### src/rtl/kamus_pkg.sv
// Shared types for the kamus pipeline control path: PC source select and controller FSM states.
// Drain counter width covers the full legal DRAIN_CYCLES range of 1..15.
package kamus_pkg;

   typedef enum logic [1:0] {
      ADDR_SEL_NEXT,
      ADDR_SEL_TARGET,
      ADDR_SEL_TRAP,
      ADDR_SEL_HOLD
   } instr_addr_sel_state_e;

   typedef enum logic [1:0] {
      RUN,
      LU_STALL,
      DRAIN,
      TRAP_REDIR
   } pipe_state_e;

   localparam int unsigned REG_ADDR_W  = 5;
   localparam int unsigned DRAIN_CNT_W = 4;

endpackage

### src/rtl/kamus_hazard_detect.sv
// Load-use hazard detect between the EX load and the ID consumer.
// Purely combinational; no state, no backpressure of its own.
module kamus_hazard_detect
   import kamus_pkg::*;
(
   input  logic                  id_valid_i,
   input  logic [REG_ADDR_W-1:0] id_rs1_addr_i,
   input  logic [REG_ADDR_W-1:0] id_rs2_addr_i,
   input  logic                  id_rs1_used_i,
   input  logic                  id_rs2_used_i,
   input  logic                  ex_valid_i,
   input  logic                  ex_is_load_i,
   input  logic [REG_ADDR_W-1:0] ex_rd_addr_i,
   output logic                  load_use_o
);

   logic rs1_match;
   logic rs2_match;

   assign rs1_match = id_rs1_used_i && (id_rs1_addr_i == ex_rd_addr_i);
   assign rs2_match = id_rs2_used_i && (id_rs2_addr_i == ex_rd_addr_i);

   // x0 is hardwired to zero, so a load targeting it never creates a dependency
   assign load_use_o = ex_valid_i && ex_is_load_i && (ex_rd_addr_i != '0) &&
                       id_valid_i && (rs1_match || rs2_match);

endmodule

### src/rtl/kamus_pipe_ctrl.sv
// Pipeline controller: load-use bubble, EX redirect, trap drain then redirect; outputs combinational
// from state and inputs. mem_busy_i stalls every stage and freezes state and drain counter.
module kamus_pipe_ctrl
   import kamus_pkg::*;
#(
   parameter int unsigned DRAIN_CYCLES = 3
) (
   input  logic                  clk_i,
   input  logic                  rst_i,
   input  logic                  id_valid_i,
   input  logic [REG_ADDR_W-1:0] id_rs1_addr_i,
   input  logic [REG_ADDR_W-1:0] id_rs2_addr_i,
   input  logic                  id_rs1_used_i,
   input  logic                  id_rs2_used_i,
   input  logic                  id_trap_i,
   input  logic                  ex_valid_i,
   input  logic                  ex_is_load_i,
   input  logic [REG_ADDR_W-1:0] ex_rd_addr_i,
   input  logic                  ex_redirect_i,
   input  logic                  mem_busy_i,
   output logic                  if_stall_o,
   output logic                  id_stall_o,
   output logic                  ex_stall_o,
   output logic                  id_flush_o,
   output logic                  ex_flush_o,
   output instr_addr_sel_state_e instr_addr_sel_o,
   output logic [31:0]           stall_cycles_o
);

   pipe_state_e            state_q, state_d;
   logic [DRAIN_CNT_W-1:0] drain_cnt_q, drain_cnt_d;
   logic [31:0]            stall_cnt_q;
   logic                   load_use;

   kamus_hazard_detect u_hazard_detect (
      .id_valid_i    (id_valid_i),
      .id_rs1_addr_i (id_rs1_addr_i),
      .id_rs2_addr_i (id_rs2_addr_i),
      .id_rs1_used_i (id_rs1_used_i),
      .id_rs2_used_i (id_rs2_used_i),
      .ex_valid_i    (ex_valid_i),
      .ex_is_load_i  (ex_is_load_i),
      .ex_rd_addr_i  (ex_rd_addr_i),
      .load_use_o    (load_use)
   );

   always_ff @(posedge clk_i or posedge rst_i) begin
      if (rst_i) begin
         state_q     <= RUN;
         drain_cnt_q <= '0;
      end else begin
         state_q     <= state_d;
         drain_cnt_q <= drain_cnt_d;
      end
   end

   always_ff @(posedge clk_i or posedge rst_i) begin
      if (rst_i) begin
         stall_cnt_q <= '0;
      end else if (if_stall_o) begin
         stall_cnt_q <= stall_cnt_q + 32'd1;
      end
   end

   assign stall_cycles_o = stall_cnt_q;

   always_comb begin
      state_d          = state_q;
      drain_cnt_d      = drain_cnt_q;
      if_stall_o       = 1'b0;
      id_stall_o       = 1'b0;
      ex_stall_o       = 1'b0;
      id_flush_o       = 1'b0;
      ex_flush_o       = 1'b0;
      instr_addr_sel_o = ADDR_SEL_NEXT;

      if (rst_i) begin
         id_flush_o       = 1'b1;
         ex_flush_o       = 1'b1;
         instr_addr_sel_o = ADDR_SEL_HOLD;
      end else if (mem_busy_i) begin
         if_stall_o       = 1'b1;
         id_stall_o       = 1'b1;
         ex_stall_o       = 1'b1;
         instr_addr_sel_o = ADDR_SEL_HOLD;
      end else if (ex_redirect_i) begin
         // Anything younger than the redirecting instruction is wrong-path, including a pending trap
         id_flush_o       = 1'b1;
         ex_flush_o       = 1'b1;
         instr_addr_sel_o = ADDR_SEL_TARGET;
         state_d          = RUN;
         drain_cnt_d      = '0;
      end else begin
         case (state_q)
            RUN: begin
               if (id_trap_i && id_valid_i) begin
                  state_d     = DRAIN;
                  drain_cnt_d = DRAIN_CNT_W'(DRAIN_CYCLES - 1);
               end else if (load_use) begin
                  if_stall_o       = 1'b1;
                  id_stall_o       = 1'b1;
                  ex_flush_o       = 1'b1;
                  instr_addr_sel_o = ADDR_SEL_HOLD;
                  state_d          = LU_STALL;
               end
            end
            LU_STALL: begin
               state_d = RUN;
            end
            DRAIN: begin
               if_stall_o       = 1'b1;
               id_stall_o       = 1'b1;
               ex_flush_o       = 1'b1;
               instr_addr_sel_o = ADDR_SEL_HOLD;
               if (drain_cnt_q == '0) begin
                  state_d = TRAP_REDIR;
               end else begin
                  drain_cnt_d = drain_cnt_q - DRAIN_CNT_W'(1);
               end
            end
            TRAP_REDIR: begin
               id_flush_o       = 1'b1;
               instr_addr_sel_o = ADDR_SEL_TRAP;
               state_d          = RUN;
            end
            default: begin
               state_d = RUN;
            end
         endcase
      end
   end

endmodule

### config.mk
export PLATFORM = asap7
export DESIGN_NAME = kamus_pipe_ctrl
export DESIGN_NICKNAME = d
export VERILOG_FILES = /design/src/rtl/kamus_pkg.sv /design/src/rtl/kamus_hazard_detect.sv /design/src/rtl/kamus_pipe_ctrl.sv
export SDC_FILE = /design/constraint.sdc
export NUM_CORES = 1
export LEC_CHECK = 0
export BUFFER_PORTS_ARGS = -buffer_cell BUFx2_ASAP7_75t_R
export CAP_MARGIN = 20
export CORE_AREA = 1 1 8.7 8.9
export CORNER = BC
export DETAILED_ROUTE_END_ITERATION = 10
export DIE_AREA = 0 0 9.7 9.9
export GPL_TIMING_DRIVEN = 0
export PLACE_DENSITY = 0.93
export SYNTH_ARGS = -nofsm -noshare
export SYNTH_HDL_FRONTEND = slang
export SYNTH_SLANG_ARGS = --single-unit
### constraint.sdc
# times in ps, capacitances in fF
create_clock -name clk_i -period 480 [get_ports clk_i]
set_input_delay 96 -clock clk_i [delete_from_list [all_inputs] [get_ports clk_i]]
set_output_delay 96 -clock clk_i [all_outputs]
set_load 5 [all_outputs]
==> summary.md, run 1 <==
The detailed-route DRC error count was 0. Effective utilization at floorplan: 56.7%. The worst setup path is captured at a primary output. Once placement completed, the tool counted placed cells totaling 381. The logs give 138 uW for the net switching power and 0 for the total of endpoints with negative setup slack in the final report. For this block, wires on M2 add up to 203 um. The run gives 61.2% as the relative max-transition margin. The number of clock buffers inserted by TritonCTS came out at 5. The chip width is 9.70 um.

Walking the worst path, the cells encountered are BUFx2 > INVx1 > AO32x1 > AOI21x1 > BUFx2 > INVx1 > BUFx2 > BUFx2. TritonCTS built the clock tree. Detailed routing placed a total of 337 um of wire on M3. The register area share after synthesis is 43.8%, and the number of violations of the max-capacitance limit is 0. The logs give 209 uW for the internal power contribution and 58.0 um^2 for the area of the placeable core.

The top cell type by area accounts for 43.8% of the synthesized area. The number of setup buffers added after CTS is 0. The post-route netlist has 42.0% of its cells at a drive strength greater than 1.

The placer's final routability congestion estimate was 0.554. For the pin with the worst max-slew slack, the measured transition is 124 ps. In this run the worst path has a maximum fanout of 19.

The most frequently used cell type in the post-synthesis netlist is INVx1. The largest area contributor in the synthesized netlist was DFFASRHQNx1. The total overflow left after global routing is 0. Once the clock tree was built, the resizer swapped 0 gates to a different size.

In this run the tool buffered the top-level ports with 62 buffer cells. For this block, the via count after detailed routing is 2449. The async set or reset register ratio after synthesis came out at 100%. Summed over all cells, the static leakage comes to 21.7 nW. The logs give 357 for the final-stage net count and 2 for the H-tree depth reported by CTS. The signed area change from the synthesized netlist to the final layout is 26.1%. The post-layout minimum cycle time is 410 ps. The type of the worst setup path was in2out.

For this design, the sink count on the clock tree is 38. Tracing the worst setup path back leads to its startpoint at rst_i. The commonest cells after synthesis are INVx1, DFFASRHQNx1, XNOR2x2. Data arrival time of the critical path: 314 ps.

By area the synthesized netlist is led by DFFASRHQNx1, XNOR2x2, INVx1. The highest-delay cell along the critical path was INVx1. Number of iterations in the first detailed-routing pass: 3.

STA classifies the critical path startpoint as a primary input. In this run the worst hold path is classified as reg2reg. Dividing the synthesized area by the synthesized cell count gives 0.146 um^2.

The gate count of the mapped netlist was 225. For the final setup slack of the worst path, the log shows 70.0 ps. The worst stage delay on the critical path works out to 50 ps.

The HPWL after detailed placement is 526 um. For the final number of max-transition violations, the log shows 0. The most used cell along the critical path was BUFx2. The count of standard-cell rows is 28.

The share of total power dissipated in the clock network is 17.2%. The switching part of the total power was 39.7%. STA puts the critical path data required time at 384 ps. The number of antenna diodes in the final layout is 0. The wire length per cell after detailed routing was 1.67 um; the area of the die was 96.0 um^2. Detail-routed via count per cell: 6.33. Measured along the y axis, the die boundary spans 9.90 um.

The number of global-route vias before repair is 2361, and the final antenna-violating net count is 0. The completed layout was analyzed and its total power is 346 uW. The global-route wire length before repair was 1050 um; the part of the cycle the worst path needs was 85.4%.

The tools report the post-route setup TNS as 0 ps. The total number of yosys warnings was 1. The flow ran to the end, and the final reports show no timing, DRC or antenna violations. The part of the power in registers is 40.3%, and the number of DRC violations after detailed-routing iteration 0 is 21. The power density of the placed cells was 8360 nW/um^2. Wires add up to 647 um. The routed design uses 89 um of M4 wire. Setup repair after global routing left no endpoint under its margin.

The most common flop cell mapped by yosys was DFFASRHQNx1. The synthesized netlist contains 27 unique library cells. The number of hold violations in the final report is 0. The setup skew after layout came out at 2.82 ps. The combinational group share of total power is 42.5%, and the maximum ir drop on the vdd rail is 2050 uV. The root buffer selected by CTS was BUFx2.

Summing every instance area after synthesis gives 32.9 um^2. The startpoint identified for the worst register-to-register timing path is stall_cycles_o[0]. The buffer and inverter count on the worst path is 6, and the insertion delay of the later-clocked pin in the worst-skew pair is 38 ps. Among cell families on the critical path, the largest total delay comes from buffers and inverters.

For this run, the top clock speed supported by timing is 2440 MHz. Once layout is complete, the cells apart from fillers number 387. For the global routing usage summed across all routing layers, the log shows 8.36%.

Entering global routing, the biggest net connects 23 pins. The tools report the source of the worst hold timing path as drain_cnt_q[3]. For the worst-case clock buffer depth, the log shows 2. Hold repair after CTS inserted 0 buffers.

After clock tree synthesis, the clock-pin slew on the worst setup and hold paths is 23 ps. Timing analysis after detailed placement gives a worst setup slack of 69.6 ps. The count of state elements after synthesis came out at 38.

64 I/O pins were placed.
## area by class of cell
type | count | area, um^2
fill | 312 | 16.5
tie | 38 | 1.66
timing repair buffer | 63 | 4.78
inverter | 39 | 1.71
sequential | 38 | 14.4
multi-input combinational | 140 | 16.2
tap | 56 | 1.63
buffer | 7 | 0.510
clock buffer | 6 | 0.539
## per-stage QoR
stage,cell area [um^2],utilization [%],hold slack [ps]
finish,41.4,71.5,37.7
global route,41.4,71.5,39.9
CTS,41.4,71.5,38.0
detailed placement,40.9,70.5,37.3
global placement,40.6,70.1,37.3
floorplan,34.5,-,35.6
## power by group through the flow
| stage | Sequential [mW] | Clock, mW | Combinational [mW] |
|---|---|---|---|
| 3_3_place_gp | 0.142 | 0 | 0.145 |
| 2_1_floorplan | 0.139 | 0 | 0.114 |
| 5_1_grt | 0.141 | 0.0624 | 0.153 |
| 3_5_place_dp | 0.142 | 0 | 0.147 |
| 4_1_cts | 0.139 | 0.0596 | 0.147 |
| 6_report | 0.139 | 0.0596 | 0.147 |
## worst paths after layout
| kind | endpoint | slack, ps | cells past startpoint |
|---|---|---|---|
| worst max-delay path | if_stall_o | 70 | 8 |
| worst min-delay path | drain_cnt_q[3] | 38 | 1 |
| worst max register to register | stall_cycles_o[29] | 221 | 6 |
| worst min register to register | drain_cnt_q[3] | 38 | 1 |
| max in group asynchronous | stall_cycles_o[11] | 327 | 3 |
| min in group asynchronous | state_q[0] | 92 | 2 |
## logic make-up (layout without fill, tap and decap cells)
kind of cell | count (synthesis) | in the layout | synth area share, %
AO/OA/AOI/OAI | 27 | 27 | 8.70
XOR/XNOR | 36 | 36 | 17.7
buffers and inverters | 46 | 115 | 6.74
flip-flops | 38 | 38 | 43.8
other | 1 | 38 | 0.133
AND/OR/NAND/NOR | 77 | 77 | 22.9
## metal layers
metal | global-route usage [%] | vias up | part of all wire [%]
M1 | - | 923 | -
M2 | 15.7 | 1333 | 31
M3 | 18.2 | 170 | 52
M4 | 4.46 | 23 | 14
M5 | 2.37 | 0 | 2.5
M6 | 0 | 0 | 0
M7 | 0 | - | 0
## state kept, by name (all words and copies together), names as in the netlist
signal          count
state_q             2
stall_cycles_o     32
drain_cnt_q         4
## cell usage in the layout, fill, tap and decap left out, types with 10 or more instances in the layout
| master | count |
|---|---|
| BUFx2 | 74 |
| INVx1 | 39 |
| DFFASRHQNx1 | 38 |
| TIEHIx1 | 38 |
| XNOR2x2 | 33 |
| OR3x1 | 15 |
| OR4x1 | 14 |
| AND2x2 | 10 |
(Power assumes the default switching activity.)
==> inputs of run 2 (changes only) <==
--- a/config.mk
+++ b/config.mk
@@ -5,14 +5,15 @@
 export SDC_FILE = /design/constraint.sdc
 export NUM_CORES = 1
 export LEC_CHECK = 0
+export ABC_AREA = 1
 export BUFFER_PORTS_ARGS = -buffer_cell BUFx2_ASAP7_75t_R
 export CAP_MARGIN = 20
-export CORE_AREA = 1 1 8.7 8.9
+export CORE_AREA = 1 1 11.8 12
 export CORNER = BC
 export DETAILED_ROUTE_END_ITERATION = 10
-export DIE_AREA = 0 0 9.7 9.9
+export DIE_AREA = 0 0 12.8 13
 export GPL_TIMING_DRIVEN = 0
-export PLACE_DENSITY = 0.93
+export PLACE_DENSITY = 0.75
 export SYNTH_ARGS = -nofsm -noshare
 export SYNTH_HDL_FRONTEND = slang
 export SYNTH_SLANG_ARGS = --single-unit
==> constraint.sdc (replaced) <==
# times in ps, capacitances in fF
create_clock -name clk_i -period 480 [get_ports clk_i]
set_input_delay 96 -clock clk_i [delete_from_list [all_inputs] [get_ports clk_i]]
set_output_delay 96 -clock clk_i [all_outputs]
set_load 0.5 [all_outputs]
==> summary.md, run 2 <==
Counting instances in the post-synthesis netlist gives the leading cell types as INVx1, NAND2x1, NAND2x2. Clock-pin slew was measured on the worst setup and hold paths at 18 ps. After detailed routing, the average wire length per cell comes to 1.50 um. The register area share after synthesis came out at 28.3%. The power density of the placed cells is 5630 nW/um^2.

Measured in cells, the most critical reg-to-reg path has a length of 8. The flow ran to the end, and the final reports show no timing, DRC or antenna violations. Total length of routed M4 wires: 91 um. The detail-routed via count per cell is 5.83.

The run gives 456 um as the wire length on M3. The run gives 28 as the count of unique library cells instantiated by Yosys. Setup repair after global routing left no endpoint under its margin. The fraction of layout instances using a drive strength above 1 is 37.3%, and the mean instance size in the synthesized netlist is 0.130 um^2. The worst register-to-register path begins at stall_cycles_o[0]. The worst setup path is launched from a primary input.

The worst-path maximum fanout is 11. For the finished layout, the period the worst path requires is 388 ps. Total number of clock tree sinks: 38. Across all layers, the routed design uses 3375 vias. Clock tree synthesis inserted a total of 5 buffers. The worst path required time came out at 384 ps. The signed area change from the synthesized netlist to the final layout was 19.3%. Measured against its own limit, the worst slew margin works out to 60.0%. The die is 13 um tall. The total of endpoints with negative setup slack in the final report is 0.

In this design, the largest share of critical-path delay is due to buffers and inverters. The tools report the number of DRC violations after detailed-routing iteration 0 as 39. The most common flop cell mapped by yosys was DFFASRHQNx1. The total overflow left after global routing is 0.

The tools report the M2 wire length as 306 um. The number of global-route vias before repair is 3436. Post-CTS timing repair inserted 0 buffers for setup. The number of iterations in the first detailed-routing pass was 2.

The final-stage net count came out at 523. The transition at the pin with the smallest max-transition slack was 128 ps. Routability-driven placement finished with a final weighted congestion of 0.533. Once detail routing completed, the nets flagged for antenna violations numbered 0. Summed over all layers, the routed wires come to 871 um.

Leaving out fill and tap cells, the most frequent cell in the layout is BUFx2. After synthesis, the cell types taking the most area are DFFASRHQNx1, NAND2x2, NAND2x1. TritonCTS built the clock tree. The total number of yosys warnings was 1; the maximum number of pins on one net before global-route repair was 22.

The tools report the number of buffers inserted by hold repair at cts as 0. The worst hold path class was reg2reg. OpenSTA, run right after detailed placement, puts the worst setup slack at 93.9 ps. Final cell count without fillers: 579.

For this configuration, the core starts out at a cell density of 43.8%. For the gate count of the mapped netlist, the log shows 390. The estimated wirelength of the detail-placed design was 734 um. The highest-delay cell along the critical path is OAI21x1. The worst setup path is captured at a primary output. Largest area contributor in the synthesized netlist: DFFASRHQNx1. For the area of the die, the log shows 166 um^2. Across the VDD grid, the largest voltage drop is 1970 uV.

The cell count after placement came out at 571. The startpoint identified for the worst hold timing path is drain_cnt_q[2]. The run gives 0 as the number of hold violations in the final report. The async set or reset register ratio after synthesis was 100%.

The root buffer selected by CTS is BUFx4. The flip-flop count of the largest register, all copies and words added came out at 32. The data arrival time of the critical path was 292 ps; the maximum operating frequency was 2580 MHz.

Buffers placed on the I/O ports in this run total 63. Counting stages on the worst path, the most repeated cell is BUFx2. The number of violations of the max-capacitance limit was 0. The placed instance area is 59.7 um^2, and the count of standard-cell rows is 40.

Summing all non-filler instances in the final layout gives an area of 60.7 um^2. After synthesis, the largest area contributor takes up 28.3% of total cell area. Together, buffers and inverters on the worst path number 5.

Traced cell by cell, the critical path runs through BUFx2 > XNOR2x1 > NAND3x1 > NOR2x2 > INVx2 > AOI21x1 > AOI21x1 > OAI21x1 > BUFx12f > BUFx2 > BUFx2. The final critical path takes up 80.8% of the cycle. The cell depth of the worst min-delay path came out at 1. The logic depth of the worst setup path including buffers is 11, and the post-synth design cell area is 50.9 um^2. The standby leakage power is 34.0 nW. In the post-synthesis netlist, the cell with the most instances is INVx1. The final number of max-transition violations is 0, and the global routing usage summed across all routing layers is 6.82%. The die is 12.8 um wide. Once routing completed, OpenROAD measured the worst setup slack at 92.3 ps. For the worst-case clock buffer depth, the log shows 2. The timing startpoint of the critical path was ex_rd_addr_i[1]. For the post-route setup TNS, the log shows 0 ps. Count of state elements after synthesis: 38. The first global-routing pass estimated 1500 um of wire. The I/O pin total was 64.

By startpoint and endpoint, the worst setup path is classified as in2out. The detailed-route DRC error count was 0; the diode insertion count for antenna repair was 0. Between clock sinks in the finished design, the worst skew comes to 2.46 ps. The run gives 116 um^2 as the area of the placeable core.

On the worst path, the slowest cell contributes a delay of 29 ps. The total of cells resized after clock tree synthesis came out at 0. At the later pin of the worst-skew pair, clock insertion delay measures 42 ps. The H-tree was split into 2 levels. The library cells used most frequently in the layout, excluding fill and tap cells, are BUFx2, INVx1, NAND2x1.
-- run 2: path summary, 6_finish.rpt --
path | endpoint | slack [ps]
worst max register to register | stall_cycles_o[23] | 243
worst min-delay path | drain_cnt_q[2] | 40
min in group asynchronous | state_q[1] | 89
worst max-delay path | if_stall_o | 92
worst min register to register | drain_cnt_q[2] | 40
max in group asynchronous | stall_cycles_o[20] | 328
-- run 2: routing by layer --
| layer | vias to the layer above | part of all wire [%] | track usage [%] |
|---|---|---|---|
| M2 | 1848 | 35 | 13.8 |
| M6 | 0 | 0 | 0 |
| M1 | 1351 | - | - |
| M3 | 153 | 52 | 14.7 |
| M5 | 0 | 1.8 | 1.38 |
| M7 | - | 0 | 0 |
| M4 | 23 | 10 | 3.13 |
-- run 2: final cells by class --
type / instances / area [um^2]
buffer: 7 / 1.09
clock buffer: 8 / 0.991
multi-input combinational: 274 / 32.2
timing repair buffer: 64 / 4.86
sequential: 38 / 14.4
tap: 80 / 2.33
fill: 599 / 55.4
tie: 38 / 1.66
inverter: 70 / 3.15
-- run 2: worst reg2reg max path: stages, from the launching register on --
cell and delay, ps:
DFFASRHQNx1 50, NOR2x1 20, NAND2x1 28, NOR3x2 29, NAND3x1 29, NOR3x1 23
XOR2x2 31, NAND2x2 8, NAND2x2 9
-- run 2: cell families after synthesis --
| kind of cell | synth area share [%] |
|---|---|
| and+or+nand+nor | 44.4 |
| other | 0.0860 |
| AOI/OAI and AO/OA | 8.68 |
| DFF | 28.3 |
| buffers and inverters | 8.34 |
| xor gates and xnor gates | 10.2 |
-- run 2: power by group --
| group | switching, mW | internal [mW] | total, mW |
|---|---|---|---|
| sequential | 0.0135 | 0.0915 | 0.105 |
| clock | 0.0403 | 0.0509 | 0.0912 |
| combinational | 0.0809 | 0.0648 | 0.146 |
-- run 2: through the flow --
| stage | utilization [%] | power [mW] | hold WS, ps |
|---|---|---|---|
| global route | 52.3 | 0.354 | 41.1 |
| floorplan | - | 0.226 | 37.9 |
| global placement | 51.2 | 0.250 | 39.1 |
| CTS | 52.3 | 0.344 | 40.3 |
| finish | 52.3 | 0.342 | 40.2 |
| detailed placement | 51.4 | 0.253 | 39.4 |
==> inputs of run 3 (changes only) <==
--- a/config.mk
+++ b/config.mk
@@ -13,7 +13,7 @@
 export DETAILED_ROUTE_END_ITERATION = 10
 export DIE_AREA = 0 0 12.8 13
 export GPL_TIMING_DRIVEN = 0
-export PLACE_DENSITY = 0.75
+export PLACE_DENSITY = 0.78
 export SYNTH_ARGS = -nofsm -noshare
 export SYNTH_HDL_FRONTEND = slang
 export SYNTH_SLANG_ARGS = --single-unit
==> constraint.sdc (replaced) <==
# times in ps, capacitances in fF
create_clock -name clk_i -period 330 [get_ports clk_i]
set_input_delay 66 -clock clk_i [delete_from_list [all_inputs] [get_ports clk_i]]
set_output_delay 66 -clock clk_i [all_outputs]
set_load 0.5 [all_outputs]
==> summary.md, run 3 (synthesized netlist as in run 2, its figures left out) <==
The flow ran to the end, and the final reports show no timing, DRC or antenna violations. Root buffer selected by CTS: BUFx4. The tools report the number of iterations in the first detailed-routing pass as 3.

The number of clock buffers inserted by TritonCTS was 5; the wire length per cell after detailed routing was 1.52 um. The first global-routing pass estimated 1500 um of wire. The setup path with the least slack is of type in2out. Across all register-to-register paths, the minimum setup slack is 93 ps. The worst setup path is launched from a primary input. Worst hold path class: reg2reg. Once the floorplan was initialized, standard cells occupied 43.8% of the core. The tools report the number of global-route vias before repair as 3363.

After layout, the worst path uses 90.6% of the clock period. The total power is 464 uW, and the global routing usage summed across all routing layers is 6.91%. Input and output buffers added on the ports amount to 63.

The top cell types in the final layout, fill and taps aside, are BUFx2, INVx1, NAND2x1. The number of hold violations in the final report is 0, and the detailed-route DRC error count is 0. The clock arrives with 2.45 ps of skew.

Including well taps, the total number of placed cells is 572. After routing the design area is 60.5 um^2. For the diode insertion count for antenna repair, the log shows 0. The tools report the routed wire length as 881 um.

The transition at the pin with the smallest max-transition slack was 100 ps. The worst setup path is captured at a primary output. The worst path required time was 264 ps; the data arrival time of the critical path was 233 ps.

For this design the static power due to leakage is 33.8 nW. The run gives 14.4 um^2 as the footprint of the flip-flops and latches. The cell depth of the worst min-delay path came out at 1. Leaving out fill and tap cells, the most frequent cell in the layout is BUFx2.

The floorplan step set the die width to 12.8 um. The area of the die came out at 166 um^2. The logs give 0 for the total grt overflow and 68.7% for the relative max-transition margin. At the end of the flow the core is filled with cells to 52.1%. The detail-routed via count per cell was 5.67; the maximum number of pins on one net before global-route repair was 16. The number of buffers inserted by hold repair at cts is 0, and the power density of the placed cells is 7680 nW/um^2. The run gives 42 ps as the insertion delay of the later-clocked pin in the worst-skew pair.

TritonCTS built the clock tree. The I/O pin total is 64. The flip-flop count of the largest register, all copies and words added came out at 32.

In this run the critical register-to-register path is launched from stall_cycles_o[1]. Setup violations remaining at the end of the flow were counted as 0. After layout, the minimum clock period comes to 299 ps. IR analysis of the VDD net gives a maximum drop of 3550 uV. The post-route netlist has 37.4% of its cells at a drive strength greater than 1. Signed area change from the synthesized netlist to the final layout: 18.8%. The combined area of the multi-input logic cells came out at 32.2 um^2. Setup repair after global routing left no endpoint under its margin. Counting the fill cells in the layout gives 619. The number of violations of the max-capacitance limit was 0. The clock slew at the register clock pins of the worst setup and hold paths was 17 ps.

The via total after detailed routing is 3286, and the number of cells on the worst reg-to-reg path is 8. The total number of clock tree sinks was 38; the estimated wirelength of the detail-placed design was 741 um. The region available for standard cell placement spans 116 um^2. Once detail routing completed, the nets flagged for antenna violations numbered 0.

After floorplanning, the core was divided into 40 placement rows. The final number of max-transition violations came out at 0. The tools report the end of the worst register-to-register path as stall_cycles_o[23].

In this run the most critical hold path is launched from drain_cnt_q[2]. The die boundary height is 13 um. The tools report the capture endpoint of the worst hold path as drain_cnt_q[2].

Based on the critical path, the design can be clocked at up to 3340 MHz. Counting along the longest clock path gives a buffer depth of 2. Along the worst path, the maximum fanout reaches 11. Routability-driven placement finished with a final weighted congestion of 0.535. In the final design database the tool counted 525 nets.

Post-route setup TNS: 0 ps. The tools report the final cell count without fillers as 580. In this run, the number of DRC markers left after iteration 0 of detailed routing was 40. In this run the number of H-tree levels came out at 2. The run gives 59.7 um^2 as the placed instance area.
==> run 3: cell count changes in the layout (fill, tap and decap cells not counted) <==
cell / change
BUFx2: +1
BUFx12: -1
BUFx6f: +2
BUFx3: +1
BUFx12f: -1
BUFx8: -1
==> run 3: layout make-up <==
type                            instances  share of cell area, %
Tap cell                               80                   3.86
Tie cell                               38                   2.75
Multi-Input combinational cell        274                   53.2
Timing Repair Buffer                   66                   8.22
Buffer                                  7                   1.81
Inverter                               70                   5.21
Sequential cell                        38                   23.8
Clock buffer                            7                   1.09
==> run 3: timing repair <==
action,4_1_cts,5_1_grt
setup buffers,0,1
gates resized for setup,0,0
endpoints found under the setup margin,0,1
==> run 3: worst max-delay path by stage <==
stage                          start         end  slack, ps  cells past startpoint
floorplan           id_rs2_addr_i[4]  if_stall_o         50                      9
global placement     ex_rd_addr_i[4]  if_stall_o          9                     11
detailed placement   ex_rd_addr_i[0]  if_stall_o          6                     11
CTS                  ex_rd_addr_i[0]  if_stall_o          6                     11
global route         ex_rd_addr_i[0]  if_stall_o         24                     11
finish               ex_rd_addr_i[0]  if_stall_o         31                     11
==> run 3: worst max-delay path: stages <==
cell	delay, ps
BUFx2	18
XNOR2x1	19
NAND3x1	16
NOR2x2	13
INVx2	7
AOI21x1	12
AOI21x1	12
OAI21x1	14
BUFx12f	21
BUFx2	17
BUFx2	12
==> run 3: power by group <==
part | switching [mW] | internal (mW)
combinational | 0.118 | 0.0944
clock | 0.0552 | 0.0441
sequential | 0.0197 | 0.133
total | 0.192 | 0.272
==> run 3: metrics by stage <==
stage	hold WS (ps)	setup slack (ps)
detailed placement	40.9	5.75
finish	40.9	31.0
global placement	39.2	8.65
CTS	41.1	5.90
floorplan	37.9	49.8
global route	42.6	24.1
==> run 3: per-layer routing <==
metal / wire length, um / vias to the layer above / track usage (%)
M1: - / 1351 / -
M2: 305 / 1760 / 13.9
M3: 468 / 151 / 15.3
M4: 92 / 24 / 3.04
M5: 15 / 0 / 1.21
M6: 0 / 0 / 0
M7: 0 / - / 0
